===== config.mk =====
export PLATFORM = asap7
export DESIGN_NAME = riscv_fetch_stage
export DESIGN_NICKNAME = d
export VERILOG_FILES = /design/src/rtl/riscv_fetch_stage.sv
export SDC_FILE = /design/constraint.sdc
export NUM_CORES = 1
export LEC_CHECK = 0
export BUFFER_PORTS_ARGS = -buffer_cell BUFx2_ASAP7_75t_R
export CORE_ASPECT_RATIO = 1.5
export CORE_MARGIN = 1
export CORE_UTILIZATION = 50
export CORNER = BC
export CTS_CLUSTER_DIAMETER = 5
export DETAILED_ROUTE_END_ITERATION = 10
export MAX_ROUTING_LAYER = M5
export PLACE_DENSITY = 0.84
export SLEW_MARGIN = 20
export SYNTH_ARGS = -nofsm -noshare
export SYNTH_HDL_FRONTEND = slang
export SYNTH_SLANG_ARGS = --single-unit

===== constraint.sdc =====
# times in ps, capacitances in fF
create_clock -name clk -period 269 [get_ports clk]
set_clock_uncertainty 20 [all_clocks]
set_input_delay 53.8 -clock clk [delete_from_list [all_inputs] [get_ports clk]]
set_output_delay 53.8 -clock clk [all_outputs]
set_load 1 [all_outputs]

===== src/rtl/riscv_fetch_stage.sv =====
// Instruction fetch front end: owns the PC and issues in-order imem requests.
// Returned words are queued with their PCs and handed to decode over valid/ready.
module riscv_fetch_stage #(
  parameter int unsigned     XLEN     = 32,
  parameter logic [XLEN-1:0] RESET_PC = '0,
  parameter int unsigned     DEPTH    = 2
) (
  input  logic            clk,
  input  logic            rst_n,
  output logic            imem_req_valid,
  input  logic            imem_req_ready,
  output logic [XLEN-1:0] imem_addr,
  input  logic            imem_rsp_valid,
  input  logic [31:0]     imem_rsp_data,
  input  logic            redirect_valid,
  input  logic [XLEN-1:0] redirect_pc,
  output logic            id_valid,
  input  logic            id_ready,
  output logic [31:0]     id_instr,
  output logic [XLEN-1:0] id_pc
);

  localparam int unsigned CW = $clog2(DEPTH + 1);
  localparam int unsigned PW = $clog2(DEPTH);
  localparam logic [CW:0]  DEPTH_W = (CW + 1)'(DEPTH);
  localparam logic [31:0]  NOP     = 32'h0000_0013;

  logic [XLEN-1:0] pc;
  logic [XLEN-1:0] redirect_target;

  logic [XLEN-1:0] aq [DEPTH];
  logic [PW-1:0]   aq_rd, aq_wr;
  logic [CW-1:0]   outstanding;
  logic [CW-1:0]   drop;

  logic [XLEN-1:0] fifo_pc    [DEPTH];
  logic [31:0]     fifo_instr [DEPTH];
  logic [PW-1:0]   rd_ptr, wr_ptr;
  logic [CW-1:0]   fifo_count;
  logic [XLEN-1:0] last_pc;

  logic            fifo_empty;
  logic            pop;
  logic            push;
  logic            req_fire;
  logic [CW:0]     credit_used;

  function automatic logic [PW-1:0] ptr_inc(input logic [PW-1:0] p);
    return (p == PW'(DEPTH - 1)) ? '0 : p + PW'(1);
  endfunction

  assign redirect_target = redirect_pc & ~XLEN'(3);

  assign fifo_empty = (fifo_count == '0);
  assign id_valid   = !fifo_empty && !redirect_valid;
  assign pop        = id_valid && id_ready;
  assign id_instr   = fifo_empty ? NOP : fifo_instr[rd_ptr];
  assign id_pc      = fifo_empty ? last_pc : fifo_pc[rd_ptr];

  // Pending drops stay in outstanding, so they consume credit until they return.
  assign credit_used    = {1'b0, fifo_count} + {1'b0, outstanding} - (CW + 1)'(pop);
  assign imem_req_valid = rst_n && !redirect_valid && (credit_used < DEPTH_W);
  assign imem_addr      = pc;
  assign req_fire       = imem_req_valid && imem_req_ready;
  assign push           = imem_rsp_valid && !redirect_valid && (drop == '0);

  always_ff @(posedge clk or negedge rst_n) begin
    if (!rst_n) begin
      pc          <= RESET_PC;
      aq_rd       <= '0;
      aq_wr       <= '0;
      outstanding <= '0;
      drop        <= '0;
    end else begin
      if (imem_rsp_valid) aq_rd <= ptr_inc(aq_rd);
      if (redirect_valid) begin
        // Every in-flight request still returns a word; all of them are stale now.
        pc          <= redirect_target;
        drop        <= outstanding - CW'(imem_rsp_valid);
        outstanding <= outstanding - CW'(imem_rsp_valid);
      end else begin
        if (req_fire) begin
          pc    <= pc + XLEN'(4);
          aq_wr <= ptr_inc(aq_wr);
        end
        outstanding <= outstanding + CW'(req_fire) - CW'(imem_rsp_valid);
        if (imem_rsp_valid && (drop != '0)) drop <= drop - CW'(1);
      end
    end
  end

  always_ff @(posedge clk) begin
    if (req_fire) aq[aq_wr] <= pc;
  end

  always_ff @(posedge clk or negedge rst_n) begin
    if (!rst_n) begin
      rd_ptr     <= '0;
      wr_ptr     <= '0;
      fifo_count <= '0;
      last_pc    <= '0;
    end else begin
      if (!fifo_empty) last_pc <= fifo_pc[rd_ptr];
      if (redirect_valid) begin
        rd_ptr     <= '0;
        wr_ptr     <= '0;
        fifo_count <= '0;
      end else begin
        if (push) wr_ptr <= ptr_inc(wr_ptr);
        if (pop)  rd_ptr <= ptr_inc(rd_ptr);
        fifo_count <= fifo_count + CW'(push) - CW'(pop);
      end
    end
  end

  always_ff @(posedge clk) begin
    if (push) begin
      fifo_pc[wr_ptr]    <= aq[aq_rd];
      fifo_instr[wr_ptr] <= imem_rsp_data;
    end
  end

  a_no_overflow: assert property (@(posedge clk) disable iff (!rst_n)
    !(imem_rsp_valid && !redirect_valid && (drop == '0) && (fifo_count == CW'(DEPTH))));

endmodule


* After elaboration in Yosys (flattened, before gate mapping)
Memory sizes are Yosys's and may differ from the RTL's.
Index checks and enable logic that the tools add are counted.
** Word-level totals
- Bits in registers :: 74
- Memory bits (writable) :: 192
- Input port bits :: 70
- Output and inout port bits :: 98
- Word-level logic and storage cells :: 65
- Memories :: 3
** Memory list
- aq :: depth 2, bits a word 32, rd ports 1, clocked after memory_dff 0, wr ports 1, line 31 : logic [XLEN-1:0] aq [DEPTH];
- fifo_instr :: depth 2, bits a word 32, rd ports 1, clocked after memory_dff 0, wr ports 1, line 37 : logic [31:0] fifo_instr [DEPTH];
- fifo_pc :: depth 2, bits a word 32, rd ports 1, clocked after memory_dff 0, wr ports 1, line 36 : logic [XLEN-1:0] fifo_pc [DEPTH];
** Cells by class
- Add/sub/neg operators :: 13
- $lt $le $gt $ge :: 1
- Muxes and demuxes :: 20
- Bitwise logic cells :: 1
- Reduce and logical (&&, ||, !) cells :: 18
** Operators by type and width (number)
- $mux 32 :: 4
- $add 32x3->32 const B :: 1
- $mux 1 :: 12
- $reduce_bool 2->1 :: 5
- $logic_and 1x1->1 :: 8
- $mux 2 :: 4
- $sub 2x1->2 :: 3
- $add 1x1->1 const B :: 4
- $add 2x1->2 :: 2
- $logic_not 2->1 :: 2
- $add 2x2->3 :: 1
- $lt 3x2->1 const B :: 1
- $sub 3x1->3 :: 1
- $logic_not 1->1 :: 2
- $reduce_and 2->1 :: 1
- $sub 2x1->2 const B :: 1
- $not 1->1 :: 1

* Depth between registers and ports, before layout
Gate-level depths: netlist of run 1.
- Depth in word-level cells :: 11
- Depth in mapped cells :: 10
- Gate-level depth less buffers :: 6

* Least setup slack after synthesis of run 1
No wires, ideal clock.
- Path kind :: input-to-reg
- Start :: input redirect_valid
- End :: memory aq[1][27]
- Library setup time :: 15.1 ps
- Data arrival time :: 232.7 ps
- Required time :: 233.9 ps
- Slack :: 1.2 ps
- Stages on the path :: 10
- Path buffers :: 4
- Cell sequence :: BUFx2 > INVx2 > AO21x1 > AO21x1 > BUFx3 > AND3x1 > BUFx2 > BUFx2 > NAND2x1 > OA21x2
** Between the ends
- Cells in the longest elaborated chain, start to end :: 9
- Elaborated cells on any way between the ends :: 10
- Those cells by class :: add/sub: 1; order compare: 1; mux: 2; reduce/logical: 6
** Ends and longest elaborated chain
- from (decl) :: line 15 : input logic redirect_valid,
- $logic_not 1->1 * :: line 55, 62
- $logic_and 1x1->1 :: line 55 : assign id_valid = !fifo_empty && !redirect_valid;
- $logic_and 1x1->1 :: line 56 : assign pop = id_valid && id_ready;
- $sub 3x1->3 :: line 61 : assign credit_used = {1'b0, fifo_count} + {1'b0, outstanding} - (CW + 1)'(pop);
- $lt 3x2->1 :: line 62 : assign imem_req_valid = rst_n && !redirect_valid && (credit_used < DEPTH_W);
- $logic_and 1x1->1 * :: line 62
- $logic_and 1x1->1 * :: line 64 : assign req_fire = imem_req_valid && imem_req_ready;
- $mux 1 * :: line 93 : if (req_fire) aq[aq_wr] <= pc;
- $mux 1 (implied by the code) * :: line 93
- to (decl) :: line 31
Mark *: on every way between the ends. The rest lies on a longest branch, timed or not.

* Final worst setup path of run 1
- Start :: register fifo_count[0]
- End :: output id_instr[27]
** Between the ends
- Cells in the longest elaborated chain, start to end :: 2
** Ends and longest elaborated chain
- from (decl) :: line 39 : logic [CW-1:0] fifo_count;
- from (signal assigned) :: line 111 : fifo_count <= fifo_count + CW'(push) - CW'(pop);
- $logic_not 2->1 :: line 54 : assign fifo_empty = (fifo_count == '0);
- $mux 32 :: line 57 : assign id_instr = fifo_empty ? NOP : fifo_instr[rd_ptr];
- to (decl) :: line 19 : output logic [31:0] id_instr,
No other way between the ends.

==> results_dict.tcl, run 1 <==
set metrics [dict create \
    timing.final.crit_period_ps 303 \
    ys_ff_latch 256 \
    period_share_pct 112 \
    grtUsageTotal_pct 13.2 \
    pre_cts_ws_ps 2.19 \
    syn_area_sq_um 167 \
    antenna_cells 0 \
    cp_data_required_time_ps 195 \
    gr-total-overflow 0 \
    r2r_start "imem_addr[8]" \
    num_vias 12385 \
    slew_headroom_pct 45.2 \
    hold_slack_ps 2.16 \
    critPathLaunchType "flop" \
    cts_tree "built" \
    clock.fmax_mhz 3310 \
    gp_congestion 0.574 \
    crit_arrival_ps 229 \
    rows 82 \
    synth_ff_type "DFFHQNx1" \
    drive_gt1_share_pct 40.3 \
    nets 1716 \
    wl_m2_mm 1.25 \
    grt_max_degree 73 \
    tns_ps -1746 \
    utilization_pct 66.2 \
    hp-class "input pin to asynchronous set/reset pin" \
    path_class "flop to output port" \
    dpl.cell_count 1582 \
    r2r_slack_ps 3 \
    p_int_mw 4.97 \
    io_buffers 163 \
    synth.avg_cell_area_sq_um 0.137 \
    power_density_nw_per_um2 33100 \
    fin_cells 1829 \
    initial_core_util_pct 50.7 \
    ant_nets 0 \
    endpoint_kind "output port" \
    finalSetupViolCount 66 \
    path_delay_family "buffers and inverters" \
    slew_viol_final 0 \
    cts-root-buf "BUFx8" \
    rsz0062_at_grt "true" \
    worst_slew_pin_slew_ps 175 \
    yosysSeqAreaShare_pct 48.4 \
    drt-wirelength-per-cell_microns 1.96 \
    drt-pass1-iter-count 4 \
    cts_sinks 256 \
    power_switching_mw 2.26 \
    cp_cell_sequence "BUFx10 > NAND2x2 > BUFx12f > OA211x2 > BUFx3" \
    cap_violations 0 \
    synth_cell_types 34 \
    clk_pin_slew_ps 15 \
    clockPowerShare_pct 24.0 \
    path_max_fanout 28 \
    dieArea_sq_um 413 \
    syn2layout_area_growth_pct 30.5 \
    ir_worst_vdd_mv 10.6 \
    clk_latency_ps 71 \
    async_flop_share_pct 28.1 \
    r2r_end "imem_addr[19]" \
    ios 168 \
    layout_common_cells "BUFx2 (297), DFFHQNx1 (184), AO21x1 (155)" \
    cp_num_buf_inv 3 \
    dp.final_hpwl_mm 2.29 \
    max_stage_delay_ps 49 \
    die_y_microns 24.4 \
    core_sq_um 330 \
    layout_setup_ws_ps -33.5 \
    routed_wl_mm 3.58 \
    wl_m3_mm 1.87 \
    leakagePower_nw 131 \
    combPwrFrac_pct 34.5 \
    cp-startpoint "fifo_count[0]" \
    violations "negative setup slack" \
    endpoint "id_instr[27]" \
    drtIter0Drc 287 \
    syn_inst 1217 \
    cp_num_cells 5 \
    grt_pass1_wl_mm 5.64 \
    htreeDepth 1 \
    rr_worst_depth 7 \
    detail_route.drc_violations 0 \
    cts_buffer_depth 3 \
    ys_warn_count 1 \
    seq_power_share_pct 41.4 \
    final_common_cell "BUFx2" \
    vias_per_cell 6.77 \
    wl_m4_microns 356 \
    numCtsBuffers 25 \
    die_x_microns 16.9 \
    switching_share_pct 31.3 \
    grt_pass1_vias 11631 \
    cp_slowest_cell "DFFASRHQNx1" \
    outcome "complete, but fails checks" \
    hold_viol 0 \
]
[routing by layer]
metal	track usage (%)	up-vias	share of wire (%)
M2	22.2	6643	35
M3	22.3	761	52
M4	2.30	105	9.9
M6	-	0	0
M5	2.26	0	2.8
M7	-	-	0
M1	-	4876	-
[worst min-delay path: cells and delay by family]
kind                   cells  cell delay (ps)
buffers and inverters      4               63
[through the flow]
stage	total power, mW	instance area [sq um]
2_1_floorplan	4.88	170
3_3_place_gp	5.25	187
3_5_place_dp	5.29	187
4_1_cts	7.17	215
5_1_grt	7.45	218
6_report	7.23	218
[worst min-delay path by stage]
stage | startpoint | end | slack [ps] | cells past startpoint
floorplan | rst_n | aq_rd | 17 | 0
detailed placement | last_pc[13] | last_pc[13] | 16 | 1
global route | imem_rsp_data[8] | fifo_instr[0][8] | 0.3 | 4
finish | rst_n | last_pc[9] | 2 | 4
CTS | imem_rsp_data[8] | fifo_instr[0][8] | 0.02 | 4
global placement | last_pc[26] | last_pc[26] | 16 | 1
[cell usage after synthesis, types with 5 or more instances]
| cell type | number | area (sq um) |
|---|---|---|
| AND2x2 | 40 | 3.50 |
| AND3x1 | 14 | 1.22 |
| AO21x1 | 158 | 13.8 |
| AO221x1 | 40 | 5.83 |
| AO32x1 | 13 | 1.52 |
| AOI21x1 | 5 | 0.583 |
| BUFx2 | 87 | 6.34 |
| BUFx3 | 6 | 0.525 |
| DFFASRHQNx1 | 72 | 27.3 |
| DFFHQNx1 | 184 | 53.7 |
| INVx1 | 102 | 4.46 |
| NAND2x1 | 125 | 10.9 |
| NOR2x1 | 139 | 12.2 |
| OA211x2 | 32 | 3.73 |
| OA21x2 | 97 | 9.90 |
| OAI21x1 | 36 | 4.20 |
| OR2x2 | 5 | 0.437 |
| OR3x1 | 21 | 1.84 |
| OR4x1 | 7 | 0.714 |
| OR5x1 | 5 | 0.583 |
| XNOR2x2 | 8 | 1.28 |
[cells by family (layout without fill, tap and decap cells)]
family / count (synthesis) / after routing / synth area share [%]
flip-flops: 256 / 256 / 48.4
buffers and inverters: 198 / 573 / 6.98
AND/OR/NAND/NOR: 364 / 364 / 19.4
AO/OA/AOI/OAI: 388 / 389 / 24.3
other: 2 / 74 / 0.0523
XOR/XNOR: 9 / 9 / 0.863
[final cells by class]
| class | instances | area, sq um |
|---|---|---|
| Sequential cell | 256 | 80.9 |
| Fill cell | 1395 | 112 |
| Inverter | 103 | 4.56 |
| Tap cell | 164 | 4.78 |
| Clock buffer | 29 | 8.44 |
| Multi-Input combinational cell | 762 | 75.4 |
| Timing Repair Buffer | 424 | 36.0 |
| Clock inverter | 17 | 4.90 |
| Tie cell | 74 | 3.24 |
[repair_timing]
action	in CTS	in global routing
hold buffers	176	1
endpoints found under the setup margin	66	76
resized for setup	63	41
cloned	2	4
hold endpoints to repair	156	1
setup buffers	7	13
pin swaps	6	20
[registers in the layout (all words and copies together), names as in the netlist]
name,cells
fifo_instr,64
outstanding,2
aq_wr,1
imem_addr,30
last_pc,32
wr_ptr,1
fifo_count,2
drop,2
aq,60
rd_ptr,1
aq_rd,1
fifo_pc,60
[power groups by stage]
stage | Combinational [mW] | Sequential (mW) | Clock (mW)
2_1_floorplan | 1.89 | 2.99 | 0
3_3_place_gp | 2.22 | 3.02 | 0
3_5_place_dp | 2.26 | 3.03 | 0
4_1_cts | 2.43 | 2.99 | 1.75
5_1_grt | 2.62 | 3.03 | 1.80
6_report | 2.50 | 3.00 | 1.74
Power figures use the tool's default switching activity.
==> run 2, diff against run 1 <==
--- a/config.mk
+++ b/config.mk
@@ -13,7 +13,7 @@
 export CTS_CLUSTER_DIAMETER = 5
 export DETAILED_ROUTE_END_ITERATION = 10
 export MAX_ROUTING_LAYER = M5
-export PLACE_DENSITY = 0.84
+export PLACE_DENSITY = 0.81
 export SLEW_MARGIN = 20
 export SYNTH_ARGS = -nofsm -noshare
 export SYNTH_HDL_FRONTEND = slang
==> constraint.sdc (replaced) <==
# times in ps, capacitances in fF
create_clock -name clk -period 330 [get_ports clk]
set_clock_uncertainty 20 [all_clocks]
set_input_delay 66 -clock clk [delete_from_list [all_inputs] [get_ports clk]]
set_output_delay 66 -clock clk [all_outputs]
set_load 1 [all_outputs]
==> run 2 against run 1 <==
  * The flow still finishes with violations (negative setup slack)
  * Setup slack better by 25 ps
  * Power decreased by 22%
  * Clock power is 25% lower
  * Combinational power is 26% lower
==> results_dict.tcl, run 2 (synthesis results as in run 1) <==
set metrics [dict create \
    outcome "complete, but fails checks" \
    violations "negative setup slack" \
    clock.fmax_mhz 2950 \
    crit_arrival_ps 253 \
    final_common_cell "BUFx2" \
    cts-root-buf "BUFx8" \
    clk_latency_ps 73 \
    endpoint_kind "output port" \
    gr-usage-m4_pct 2.01 \
    cp_data_required_time_ps 244 \
    detail_route.drc_violations 0 \
    initial_core_util_pct 50.7 \
    numCtsBuffers 25 \
    core_sq_um 330 \
    grt_use_m3_pct 21.2 \
    worst_slew_pin_slew_ps 123 \
    finalSetupViolCount 1 \
    htreeDepth 1 \
    design_area_sq_um 204 \
    slew_viol_final 0 \
    nFillCells 1539 \
    largest_reg_flops 64 \
    multi_input_area_sq_um 75.0 \
    layout_setup_ws_ps -8.84 \
    hp-class "input pin to flop" \
    ir_worst_vdd_mv 8.46 \
    m2_usage_pct 21.8 \
    dieArea_sq_um 413 \
    cts_tree "built" \
    die_x_microns 16.9 \
    slew_headroom_pct 61.6 \
    grtUsageTotal_pct 12.7 \
    drt-pass1-iter-count 4 \
    hold_viol 0 \
    totalPowerFinal_mw 5.61 \
    rsz0062_at_grt "true" \
    layout_common_cells "BUFx2 (270), DFFHQNx1 (184), AO21x1 (157)" \
    syn2layout_area_growth_pct 22.1 \
    rows 82 \
    drive_gt1_share_pct 35.4 \
    cts_sinks 256 \
    drt-wirelength-per-cell_microns 1.96 \
    dp.final_hpwl_mm 2.27 \
    nets 1599 \
    ant_nets 0 \
    die_y_microns 24.4 \
    routed_wl_mm 3.36 \
    power_density_nw_per_um2 27500 \
    critPathLaunchType "flop" \
    cap_violations 0 \
    path_class "flop to output port" \
    vias_per_cell 6.90 \
    leakagePower_nw 114 \
    num_vias 11814 \
    period_share_pct 103 \
    top_register "fifo_instr" \
    path_max_fanout 59 \
    grt_pass1_wl_mm 5.41 \
    gp_congestion 0.592 \
    clk_pin_slew_ps 12 \
    io_buffers 163 \
    ios 168 \
    grt_max_degree 73 \
    cts_buffer_depth 3 \
    antenna_cells 0 \
    grt_pass1_vias 11114 \
    drtIter0Drc 281 \
    register_area_sq_um 80.9 \
    timing.final.crit_period_ps 339 \
    top_regs "fifo_instr (64), aq (60), fifo_pc (60)" \
    gr-total-overflow 0 \
    post_dp_cell_area_sq_um 184 \
    grt_busiest_layer "M2" \
]
## run 2: changes by cell type in the layout (fill, tap and decap cells not counted), sizes merged
cell / delta
NAND2: +1
INV: +5
OA21: -1
BUF: -120
CKINVDC: -2
## run 2: cell type report
| type | count | share of cell area [%] |
|---|---|---|
| Sequential cell | 256 | 39.6 |
| Multi-Input combinational cell | 762 | 36.7 |
| Timing Repair Buffer | 307 | 11.6 |
| Clock buffer | 26 | 3.75 |
| Tap cell | 164 | 2.34 |
| Clock inverter | 20 | 2.22 |
| Inverter | 103 | 2.21 |
| Tie cell | 74 | 1.58 |
## run 2: power breakdown
group	total (mW)	switching, mW	internal, mW
combinational	1.84	0.795	1.05
sequential	2.46	0.383	2.08
clock	1.31	0.587	0.718
## run 2: worst paths after layout
path | from | endpoint | slack [ps] | cells after the start
worst max-delay path | rd_ptr | id_instr[4] | -9 | 5
worst min-delay path | imem_rsp_data[0] | fifo_instr[0][0] | 3 | 3
worst max register to register | fifo_count[0] | aq[0][16] | 21 | 9
worst min register to register | last_pc[27] | last_pc[27] | 17 | 1
max in group asynchronous | rst_n | last_pc[20] | 237 | 3
min in group asynchronous | rst_n | imem_addr[7] | 5 | 3
## run 2: worst max-delay path, stage by stage (launching register included)
cell	delay [ps]
DFFASRHQNx1	48
BUFx8	29
AND2x2	34
AO21x1	17
NAND2x1	8
BUFx2	17
## run 2: per-stage QoR
stage	util (%)	setup WS (ps)	setup TNS, ps	hold slack (ps)	instances
detailed placement	55.7	9.35	0	16.6	1554
global placement	55.7	11.9	0	16.4	1554
floorplan	-	50.0	0	16.9	1289
global route	61.9	-1.57	-5.15	0.0813	1712
finish	61.9	-8.84	-8.84	2.54	1712
CTS	61.6	5.72	0	0.0412	1701
## run 2: repair_timing
action	in CTS	in global routing
pin swaps	1	0
setup endpoints to repair	39	19
resized for setup	1	1
cloned	1	0
hold buffers	95	11
setup buffers	5	0
endpoints found under the hold margin	103	12
## run 2: routing by layer
metal / up-vias / wire length (microns)
M6: 0 / 0
M7: - / 0
M2: 6396 / 1220
M3: 673 / 1740
M1: 4641 / -
M4: 104 / 308
M5: 0 / 98
==> run 3, diff against run 2 <==
==> constraint.sdc (replaced) <==
# times in ps, capacitances in fF
create_clock -name clk -period 330 [get_ports clk]
set_clock_uncertainty 20 [all_clocks]
set_input_delay 16.5 -clock clk [delete_from_list [all_inputs] [get_ports clk]]
set_output_delay 16.5 -clock clk [all_outputs]
set_load 1 [all_outputs]
==> run 3 against run 2 <==
  * Largest cell class unchanged
  * First-iteration DRC count is 3.6% higher
  * Power grew 4.0%
  * Global-route usage grew 1.2 points
  * The run now ends clean
  * Maximum frequency up 3.3%
  * Via count is 13% higher
  * Die area unchanged
  * Sequential share of layout area is 3.5 points lower
  * Sequential cell count did not move
  * Combinational power increased by 11%
==> results_dict.tcl, run 3 (synthesis results as in run 1) <==
set metrics [dict create \
    totalPowerFinal_mw 5.83 \
    ir_worst_vdd_mv 11.2 \
    clockPowerShare_pct 23.0 \
    vias_per_cell 6.71 \
    utilization_pct 68.0 \
    largest_reg_flops 64 \
    leakagePower_nw 126 \
    clk_latency_ps 74 \
    grt_pass1_vias 12151 \
    grt_pass1_wl_mm 5.90 \
    drive_gt1_share_pct 45.3 \
    cts-root-buf "BUFx8" \
    path_class "flop to output port" \
    drt-pass1-iter-count 4 \
    drt-wirelength-per-cell_microns 1.99 \
    cp_num_cells 5 \
    cp_num_buf_inv 3 \
    detail_route.drc_violations 0 \
    hold_viol 0 \
    cap_violations 0 \
    rr_worst_depth 8 \
    initial_core_util_pct 50.7 \
    wl_m3_mm 2.05 \
    hold_slack_ps 2.11 \
    final_common_cell "BUFx2" \
    io_buffers 163 \
    pre_cts_ws_ps 43.1 \
    drtIter0Drc 291 \
    cts_buffer_depth 3 \
    slew_headroom_pct 37.2 \
    path_delay_family "buffers and inverters" \
    rows 82 \
    period_share_pct 99.4 \
    ios 168 \
    top_regs "fifo_instr (64), aq (60), fifo_pc (60)" \
    dp.final_hpwl_mm 2.17 \
    endpoint_kind "output port" \
    crit_arrival_ps 291 \
    ant_nets 0 \
    gp_congestion 0.568 \
    core_sq_um 330 \
    combPwrFrac_pct 34.9 \
    layout_common_cells "BUFx2 (570), DFFHQNx1 (184), AO21x1 (158)" \
    timing.final.crit_period_ps 328 \
    max_stage_delay_ps 55 \
    wl_m4_microns 414 \
    power_density_nw_per_um2 26000 \
    num_vias 13378 \
    top_layer_used "M5" \
    cp_slowest_cell "DFFASRHQNx1" \
    critPathLaunchType "flop" \
    dieArea_sq_um 413 \
    numCtsBuffers 25 \
    die_y_microns 24.4 \
    antenna_cells 0 \
    slew_viol_final 0 \
    syn2layout_area_growth_pct 34.1 \
    routed_wl_mm 3.96 \
    r2r_slack_ps 4 \
    gr-total-overflow 0 \
    path_max_fanout 42 \
    clk_pin_slew_ps 19 \
    outcome "finished clean" \
    grt_max_degree 91 \
    nets 1880 \
    grtUsageTotal_pct 13.9 \
    worst_slew_pin_slew_ps 201 \
    seq_power_share_pct 42.1 \
    tns_ps 0 \
    power_switching_mw 1.85 \
    switching_share_pct 31.8 \
    clock.fmax_mhz 3050 \
    cts_sinks 256 \
    p_int_mw 3.98 \
    layout_setup_ws_ps 2.04 \
    hp-class "input pin to flop" \
    die_x_microns 16.9 \
    wl_m2_mm 1.38 \
    htreeDepth 1 \
    finalSetupViolCount 0 \
    top_register "fifo_instr" \
    cp_data_required_time_ps 294 \
    cts_setup_buffers 0 \
    cts_tree "built" \
    holdPathStages 7 \
    cp_cell_sequence "BUFx4f > NAND2x2 > BUFx4 > OA211x2 > BUFx2" \
]
[run 3: cell count changes in the layout (fill, tap and decap cells not counted), moves of 3 or more]
cell          previous run  this run
BUFx2                  270       570
BUFx3                   27         6
CKINVDCx6p67             4         0
BUFx4f                   0         3
[run 3: worst register-to-register path: cells and delay by family, from the launching register on]
kind | cells | stage delay [ps]
AO/OA/AOI/OAI | 2 | 43
buffers and inverters | 2 | 28
flip-flops | 1 | 54
AND/OR/NAND/NOR | 4 | 172
[run 3: per-stage QoR]
step | std cells | instance area, sq um
3_5_place_dp | 1540 | 182
4_1_cts | 1906 | 218
3_3_place_gp | 1540 | 182
2_1_floorplan | 1289 | 170
6_report | 1993 | 224
5_1_grt | 1993 | 224
[run 3: power groups by stage]
stage / logic (mW) / registers [mW] / clock network (mW)
2_1_floorplan: 1.54 / 2.44 / 0
3_3_place_gp: 1.77 / 2.47 / 0
3_5_place_dp: 1.80 / 2.48 / 0
4_1_cts: 1.97 / 2.45 / 1.35
5_1_grt: 2.13 / 2.48 / 1.39
6_report: 2.04 / 2.45 / 1.34
[run 3: final cells by class]
type                    instances  area [sq um]
tie cells                      74          3.24
repair buffers                589          43.9
flip-flops and latches        256          80.9
inverters                     103          4.52
well taps                     164          4.78
fillers                      1363           106
clock inverters                20          4.21
clock buffers                  26          7.70
multi-input cells             761          75.0
[run 3: worst paths after layout]
check / to / start
worst max-delay path: id_instr[3] / fifo_count[1]
worst min-delay path: fifo_instr[1][31] / imem_rsp_data[31]
worst max register to register: imem_addr[20] / imem_addr[6]
worst min register to register: last_pc[9] / last_pc[9]
max in group asynchronous: imem_addr[12] / rst_n
min in group asynchronous: aq_rd / rst_n
[run 3: timing repair]
action	CTS	global route
endpoints found under the hold margin	178	44
hold buffers	320	87
gates resized for setup	0	5
setup endpoints to repair	0	26
[run 3: layer usage]
metal / GRT usage [%] / up-vias
M4: 2.18 / 115
M1: - / 5202
M2: 23.7 / 7122
M6: - / 0
M5: 2.49 / 0
M3: 23.3 / 939
M7: - / -
